<file path="src/rtl/clint_timer.sv">
// CLINT-style machine timer and software-interrupt block for HARTS harts.
// Zero-wait-state bus slave holding mtime (with prescaler), per-hart mtimecmp and msip.
module clint_timer #(
    parameter int unsigned HARTS    = 1,
    parameter int unsigned PRESCALE = 1
) (
    input  logic             clk,
    input  logic             reset_,
    input  logic [31:0]      address_in,
    input  logic             sel_in,
    input  logic             read_in,
    output logic [31:0]      read_value_out,
    input  logic [3:0]       write_mask_in,
    input  logic [31:0]      write_value_in,
    output logic             ready_out,
    output logic [HARTS-1:0] timer_irq_out,
    output logic [HARTS-1:0] soft_irq_out,
    output logic [63:0]      mtime_out
);

    localparam int unsigned      PSC_W    = (PRESCALE > 1) ? $clog2(PRESCALE) : 1;
    localparam logic [PSC_W-1:0] PSC_LAST = PSC_W'(PRESCALE - 1);

    function automatic logic [31:0] merge_bytes(input logic [31:0] old_word,
                                                input logic [31:0] new_word,
                                                input logic [3:0]  mask);
        logic [31:0] res;
        res = old_word;
        for (int k = 0; k < 4; k++) begin
            if (mask[k]) res[8*k +: 8] = new_word[8*k +: 8];
        end
        return res;
    endfunction

    logic [63:0]      mtime_q, mtime_d;
    logic [PSC_W-1:0] psc_q, psc_d;
    logic [HARTS-1:0] msip_q, msip_d;
    logic [63:0]      mtimecmp_q [HARTS];
    logic [63:0]      mtimecmp_d [HARTS];
    logic [HARTS-1:0] timer_irq_q, timer_irq_d;

    logic [15:2] offset;
    logic        hit_msip, hit_cmp, hit_mtime, hi_word, wr_en, tick;
    logic [4:0]  msip_idx, cmp_idx;
    logic        unused_bits;

    // Address decode on word offsets; byte lane bits are don't-care.
    assign offset      = address_in[15:2];
    assign hit_msip    = (offset[15:7] == 9'h000);
    assign hit_cmp     = (offset[15:8] == 8'h40);
    assign hit_mtime   = (offset[15:3] == 13'h17FF);
    assign hi_word     = offset[2];
    assign msip_idx    = offset[6:2];
    assign cmp_idx     = offset[7:3];
    assign wr_en       = sel_in & (|write_mask_in);
    assign tick        = (psc_q == PSC_LAST);
    assign unused_bits = ^{read_in, address_in[31:16], address_in[1:0]};

    // Combinational read mux of current register values.
    always_comb begin
        read_value_out = 32'h0;
        if (sel_in) begin
            if (hit_mtime) begin
                read_value_out = hi_word ? mtime_q[63:32] : mtime_q[31:0];
            end
            for (int h = 0; h < int'(HARTS); h++) begin
                if (hit_msip && (msip_idx == 5'(h))) begin
                    read_value_out = {31'h0, msip_q[h]};
                end
                if (hit_cmp && (cmp_idx == 5'(h))) begin
                    read_value_out = hi_word ? mtimecmp_q[h][63:32] : mtimecmp_q[h][31:0];
                end
            end
        end
    end

    // Next state: bus writes take priority over the mtime increment.
    always_comb begin
        mtime_d     = mtime_q;
        psc_d       = tick ? '0 : psc_q + PSC_W'(1);
        msip_d      = msip_q;
        timer_irq_d = '0;
        for (int h = 0; h < int'(HARTS); h++) begin
            mtimecmp_d[h]  = mtimecmp_q[h];
            timer_irq_d[h] = (mtime_q >= mtimecmp_q[h]);
        end

        if (wr_en && hit_mtime) begin
            psc_d = '0;
            if (hi_word) mtime_d[63:32] = merge_bytes(mtime_q[63:32], write_value_in, write_mask_in);
            else         mtime_d[31:0]  = merge_bytes(mtime_q[31:0], write_value_in, write_mask_in);
        end else if (tick) begin
            mtime_d = mtime_q + 64'd1;
        end

        if (wr_en) begin
            for (int h = 0; h < int'(HARTS); h++) begin
                if (hit_msip && (msip_idx == 5'(h)) && write_mask_in[0]) begin
                    msip_d[h] = write_value_in[0];
                end
                if (hit_cmp && (cmp_idx == 5'(h))) begin
                    if (hi_word) begin
                        mtimecmp_d[h][63:32] = merge_bytes(mtimecmp_q[h][63:32], write_value_in,
                                                           write_mask_in);
                    end else begin
                        mtimecmp_d[h][31:0] = merge_bytes(mtimecmp_q[h][31:0], write_value_in,
                                                          write_mask_in);
                    end
                end
            end
        end
    end

    always_ff @(posedge clk or negedge reset_) begin
        if (!reset_) begin
            mtime_q     <= '0;
            psc_q       <= '0;
            msip_q      <= '0;
            timer_irq_q <= '0;
            for (int h = 0; h < int'(HARTS); h++) begin
                mtimecmp_q[h] <= '1;
            end
        end else begin
            mtime_q     <= mtime_d;
            psc_q       <= psc_d;
            msip_q      <= msip_d;
            timer_irq_q <= timer_irq_d;
            for (int h = 0; h < int'(HARTS); h++) begin
                mtimecmp_q[h] <= mtimecmp_d[h];
            end
        end
    end

    assign timer_irq_out = timer_irq_q;
    assign soft_irq_out  = msip_q;
    assign mtime_out     = mtime_q;
    assign ready_out     = sel_in;

endmodule

</file>
<file path="config.mk">
export PLATFORM = ihp-sg13g2
export DESIGN_NAME = clint_timer
export DESIGN_NICKNAME = d
export VERILOG_FILES = /design/src/rtl/clint_timer.sv
export SDC_FILE = /design/constraint.sdc
export NUM_CORES = 1
export LEC_CHECK = 0
export BUFFER_PORTS_ARGS = -buffer_cell sg13g2_buf_4
export CAP_MARGIN = 25
export CORE_MARGIN = 20
export CORE_UTILIZATION = 25
export DETAILED_ROUTE_END_ITERATION = 10
export PLACE_DENSITY = 0.47
export SLEW_MARGIN = 5
export SYNTH_ARGS = -nofsm -noshare
export SYNTH_HDL_FRONTEND = slang
export SYNTH_SLANG_ARGS = --single-unit
export TNS_END_PERCENT = 30
</file>
<file path="constraint.sdc">
create_clock -name clk -period 1.85 [get_ports clk]
set_input_delay 0.0925 -clock clk [delete_from_list [all_inputs] [get_ports clk]]
set_output_delay 0.0925 -clock clk [all_outputs]
set_load 0.01 [all_outputs]
</file>
==> results.cfg, run 1 <==
[timing]
hold_viol_final = 0
drv_fanout = 1
slew_violations = 0
fmax_mhz = 580
slew_headroom = 0.863
setup_viol = 0
fin_crit_sh = 0.932
worstMarginPinSlew_ps = 344
fin_worst_skew_ps = 22.8
period_minus_slack_ps = 1720

[drt]
vias_per_cell = 6.30
drt_iter0_drc = 374
post-route-drc-count = 0
ant_nets = 0
wl_per_cell_um = 32.5
wl_um = 48600
vias = 9427
dr.pass1.iters = 5

[global_route]
grt_usage = 0.0729
busiest_layer = Metal2
antenna_found_initial = 0
use_metal4 = 0.000400
grt_max_degree = 17
use_metal3 = 0.130
grt_pass1_vias = 9693
use_metal2 = 0.165
grt_overflow = 0
grt_pass1_wl_um = 71300

[yosys]
synth_area_per_cell_um2 = 13.7
syn_inst = 1174
synth_flop_cell = dfrbpq_1
synth_top_area_cell = dfrbpq_1
ys_ff_latch = 130
yosysMostFrequentCell = o21ai_1
synth_warnings = 1
synth_nets = 1246
syn_area_um2 = 16100
ys_types = 31
synth_seq_area_share = 0.396
synth.top_cells.by_count = o21ai_1, dfrbpq_1, nand2_1
netlist.area_leader.share = 0.396
synthTopCellsByArea = dfrbpq_1, o21ai_1, nand2_1

[worst_setup_path]
cp.arrival_ps = 1960
worstPathRequired_ps = 2090
crit_type = flip-flop to flip-flop
setup.worst_path.start_class = flip-flop
reg2regPathDepth = 11
end_kind = flip-flop
crit_fanout = 8

[die]
die_h_um = 294
io_pins = 171
die_w_um = 294
core_um2 = 63200
die_area_um2 = 86300
rows = 66
initial_utilization = 0.255
tap_cells = 0

[cts]
numCtsBuffers = 49
clock_sinks = 130
clock_latency_ps = 380
htree_levels = 5
cts_tree = built
root_buffer = buf_8
clock_path_buffers = 3
clkTransAtPathRegs_ps = 30

[run_status]
violations = fanout limit
run_status = finished with violations

[min_path]
hp-class = input pin to flip-flop
worstHoldPathCells = 4

[power]
powerDensity_nw_per_um2 = 385
peakVddDrop_v = 0.00736
p_leak_nw = 2740
power.total_mw = 8.14

[layout]
drive_above_1_share = 0.162
finalNonFillerCells = 1497
n_antenna_cell = 0
fin_nets = 1569
area_growth_pct = 31.3

[place]
dpl.hpwl_um = 39200
port_buffers = 151
gp_congestion = 0.532
post-place-cells = 1402

[flow_run]
drv_cap = 0
## repair_timing
action / in CTS / in global routing
pin swaps: 2 / 8
setup buffers: 0 / 9
gates resized for setup: 4 / 4
hold endpoints to repair: 129 / 1
setup endpoints to repair: 6 / 19
hold buffers: 35 / 1
## layer usage
layer,vias up,part of all wire,wire [um]
Metal1,4857,-,-
Metal2,4426,0.49,24100
Metal3,144,0.49,23600
Metal4,0,0.019,929
Metal5,-,0,0
## sequential cells by signal (all words and copies together), names as in the netlist
name / flops
soft_irq_out: 1
timer_irq_out: 1
mtime_out: 64
mtimecmp_q: 64
## report_power, final
part / total (mW) / switching, mW / internal (mW)
Sequential: 3.90 / 0.0200 / 3.88
Clock: 3.64 / 1.07 / 2.56
Combinational: 0.610 / 0.334 / 0.275
## stage by stage
step	hold WS [ps]	worst slack, ps	cell area [um^2]	utilization	TNS [ps]
CTS	15.1	12.1	21000	0.333	0
detailed placement	264	-105	18900	0.299	-149
finish	37.3	125	21100	0.334	0
global route	42.7	-2.22	21100	0.334	-2.22
floorplan	174	190	16100	-	0
global placement	261	-90.6	18900	0.299	-97.3
## cells by family (layout without fill, tap and decap cells)
| logic type | after synthesis | in the layout | synth area share |
|---|---|---|---|
| mux | 23 | 23 | 0.0259 |
| simple gates | 510 | 510 | 0.277 |
| buf+inv | 169 | 492 | 0.0745 |
| flops | 130 | 130 | 0.396 |
| compound gates | 307 | 307 | 0.195 |
| xor+xnor | 35 | 35 | 0.0316 |
## path summary, 6_finish.rpt
kind                            slack [ps]                          to                  startpoint
worst max-delay path                   130   mtime_out[61]$_DFFE_PN0P_    mtime_out[2]$_DFFE_PN0P_
min in group asynchronous              350   mtime_out[56]$_DFFE_PN0P_                      reset_
worst min register to register         310  mtimecmp_q[20]$_DFFE_PN1P_  mtimecmp_q[20]$_DFFE_PN1P_
max in group asynchronous              920   mtime_out[63]$_DFFE_PN0P_                      reset_
worst max register to register         130   mtime_out[61]$_DFFE_PN0P_    mtime_out[2]$_DFFE_PN0P_
worst min-delay path                    40  mtimecmp_q[35]$_DFFE_PN1P_            write_mask_in[0]
## area by class of cell
class                           count  area, um^2
Clock buffer                       49        1500
Multi-Input combinational cell    875        8560
Fill cell                        4264       42100
Clock inverter                      2        10.9
Timing Repair Buffer              387        4400
Inverter                           54         294
Sequential cell                   130        6370
## worst max-delay path, cell delays in order (launching register included)
cell and delay (ps):
dfrbpq_1 180, and3_1 160, nand4_1 170, buf_2 120
buf_4 100, nor4_2 130, nand4_1 160, buf_4 140
nor3_2 130, buf_2 120, a21oi_1 80, nor3_1 90
## layout by cell type, fill, tap and decap left out, types with 38 or more instances in the layout
cell      synthesis  layout
nand2_1         128     128
buf_8             2      38
a21oi_1          46      46
nand2b_1         43      43
nor3_1           55      54
dfrbpq_1        130     130
buf_4             3     158
inv_1            54      56
buf_1           101     168
nor2_1          115     114
o21ai_1         156     156
a22oi_1          51      51
Note: power is estimated with default switching activity, not from simulation.
==> inputs of run 2 (changes only) <==
--- a/config.mk
+++ b/config.mk
@@ -11,7 +11,8 @@
 export CORE_UTILIZATION = 25
 export DETAILED_ROUTE_END_ITERATION = 10
 export PLACE_DENSITY = 0.47
-export SLEW_MARGIN = 5
+export RECOVER_POWER = 25
+export SLEW_MARGIN = 10
 export SYNTH_ARGS = -nofsm -noshare
 export SYNTH_HDL_FRONTEND = slang
 export SYNTH_SLANG_ARGS = --single-unit
==> run 2 against run 1 <==
  * The run still ends with fanout limit unresolved
  * Non-clock buffer count stayed put
  * Sequential power hardly changed
  * Clock power hardly changed
  * Combinational power hardly changed
  * Critical path depth stayed put
  * Setup slack better by 0.70 ps
  * Largest cell class unchanged
==> results.cfg, run 2 (synthesis results as in run 1) <==
[layout]
final_common_cell = buf_1
drive_above_1_share = 0.159
layout_common_cells = buf_1, o21ai_1, buf_4, dfrbpq_1, nand2_1
area_growth_pct = 31.1
fin_nets = 1569
finalNonFillerCells = 1497
fillers = 4269
n_antenna_cell = 0

[cts]
root_buffer = buf_8
cts_tree = built
clkTransAtPathRegs_ps = 30
clock_sinks = 130
clock_path_buffers = 3
htree_levels = 5
numCtsBuffers = 49
clock_latency_ps = 380

[power]
powerDensity_nw_per_um2 = 386
peakVddDrop_v = 0.00736
power_switching_mw = 1.43
switching_share = 0.175
power_frac_comb = 0.075
p_leak_nw = 2740
seqPwrFrac = 0.478
p_clk_frac = 0.447
p_int_mw = 6.71

[timing]
worstMarginPinSlew_ps = 347
fin_worst_skew_ps = 22.8
setup_slack_ps = 126
fin_crit_sh = 0.932
fmax_mhz = 580
slew_headroom = 0.862
setup_viol = 0
hold_viol_final = 0
period_minus_slack_ps = 1720
fin_tns_setup_ps = 0
drv_fanout = 1
hold_ws_ps = 38.2
slew_violations = 0

[worst_setup_path]
end_kind = flip-flop
setup.worst_path.start_class = flip-flop
crit_fanout = 8
cp.arrival_ps = 1960
max_stage_delay_ps = 180
worstPathRequired_ps = 2090
path_cells = and3_1 -> nand4_1 -> buf_2 -> buf_4 -> nor4_2 -> nand4_1 -> buf_4 -> nor3_2 -> buf_2 -> a21oi_1 -> nor3_1
cpMaxStageDelayCell = dfrbpq_1
crit_type = flip-flop to flip-flop

[die]
initial_utilization = 0.255
die_h_um = 294
rows = 66
tap_cells = 0
core_um2 = 63200
io_pins = 171
die_area_um2 = 86300
die_w_um = 294

[flow_run]
drv_cap = 0

[global_route]
use_metal2 = 0.165
busiest_layer = Metal2
grt_pass1_vias = 9693
antenna_found_initial = 0
use_metal4 = 0.000400
grt_pass1_wl_um = 71300
grt_max_degree = 17
use_metal3 = 0.130
grt_usage = 0.0729
grt_overflow = 0

[place]
post-place-cells = 1402
port_buffers = 151
pre_cts_slack_ps = -105
dpl.hpwl_um = 39200
gp_congestion = 0.532

[run_status]
run_status = finished with violations
violations = fanout limit

[drt]
wl_per_cell_um = 32.5
dr.pass1.iters = 5
vias = 9423
wl_um = 48600
vias_per_cell = 6.29
ant_nets = 0
drt_iter0_drc = 372
post-route-drc-count = 0

[min_path]
hp-class = input pin to flip-flop
run 2: cell types whose count changed in the layout (fill, tap and decap cells not counted):
cell   delta
buf_4     -4
buf_1     +5
buf_2     -1
run 2: metrics by stage:
step | power [mW] | instance area [um^2] | util
3_3_place_gp | 4.49 | 18900 | 0.299
5_1_grt | 8.37 | 21100 | 0.334
3_5_place_dp | 4.50 | 18900 | 0.299
2_1_floorplan | 4.14 | 16100 | -
6_report | 8.14 | 21100 | 0.334
4_1_cts | 8.18 | 21000 | 0.333
run 2: worst paths after layout:
check | startpoint | to | slack [ps] | cells past startpoint
max reg2reg | mtime_out[2]$_DFFE_PN0P_ | mtime_out[61]$_DFFE_PN0P_ | 130 | 11
max in group asynchronous | reset_ | mtime_out[47]$_DFFE_PN0P_ | 590 | 5
min in group asynchronous | reset_ | mtime_out[56]$_DFFE_PN0P_ | 540 | 2
max | mtime_out[2]$_DFFE_PN0P_ | mtime_out[61]$_DFFE_PN0P_ | 130 | 11
min reg2reg | mtimecmp_q[20]$_DFFE_PN1P_ | mtimecmp_q[20]$_DFFE_PN1P_ | 310 | 2
min | write_mask_in[0] | mtimecmp_q[35]$_DFFE_PN1P_ | 40 | 4
run 2: critical path: cells and delay by family (launching register included):
family,cells,cell delay [ps]
simple gates,6,840
flops,1,180
compound gates,1,80
buf+inv,4,480
run 2: per-layer routing:
layer,up-vias,routed length (um),share of wire
Metal5,-,0,0
Metal4,0,929,0.019
Metal3,143,23700,0.49
Metal2,4426,24000,0.49
Metal1,4854,-,-
run 2: power groups by stage:
stage / logic [mW] / clock network (mW) / registers [mW]
6_report: 0.607 / 3.64 / 3.90
3_3_place_gp: 0.570 / 0 / 3.92
4_1_cts: 0.622 / 3.67 / 3.89
2_1_floorplan: 0.166 / 0 / 3.97
5_1_grt: 0.667 / 3.81 / 3.90
3_5_place_dp: 0.571 / 0 / 3.93
run 2: repair_timing:
action | CTS | global route
hold buffers | 35 | 1
resized for setup | 4 | 4
endpoints found under the hold margin | 129 | 1
pin swaps | 2 | 8
setup buffers | 0 | 9
setup endpoints to repair | 6 | 19
cloned | 0 | 0
run 2: final cells by class:
class | count | area, um^2 | area share
clock inverters | 2 | 10.9 | 0.000516
clock buffers | 49 | 1500 | 0.0713
flip-flops and latches | 130 | 6370 | 0.302
inverters | 54 | 294 | 0.0139
multi-input cells | 875 | 8560 | 0.406
repair buffers | 387 | 4370 | 0.207
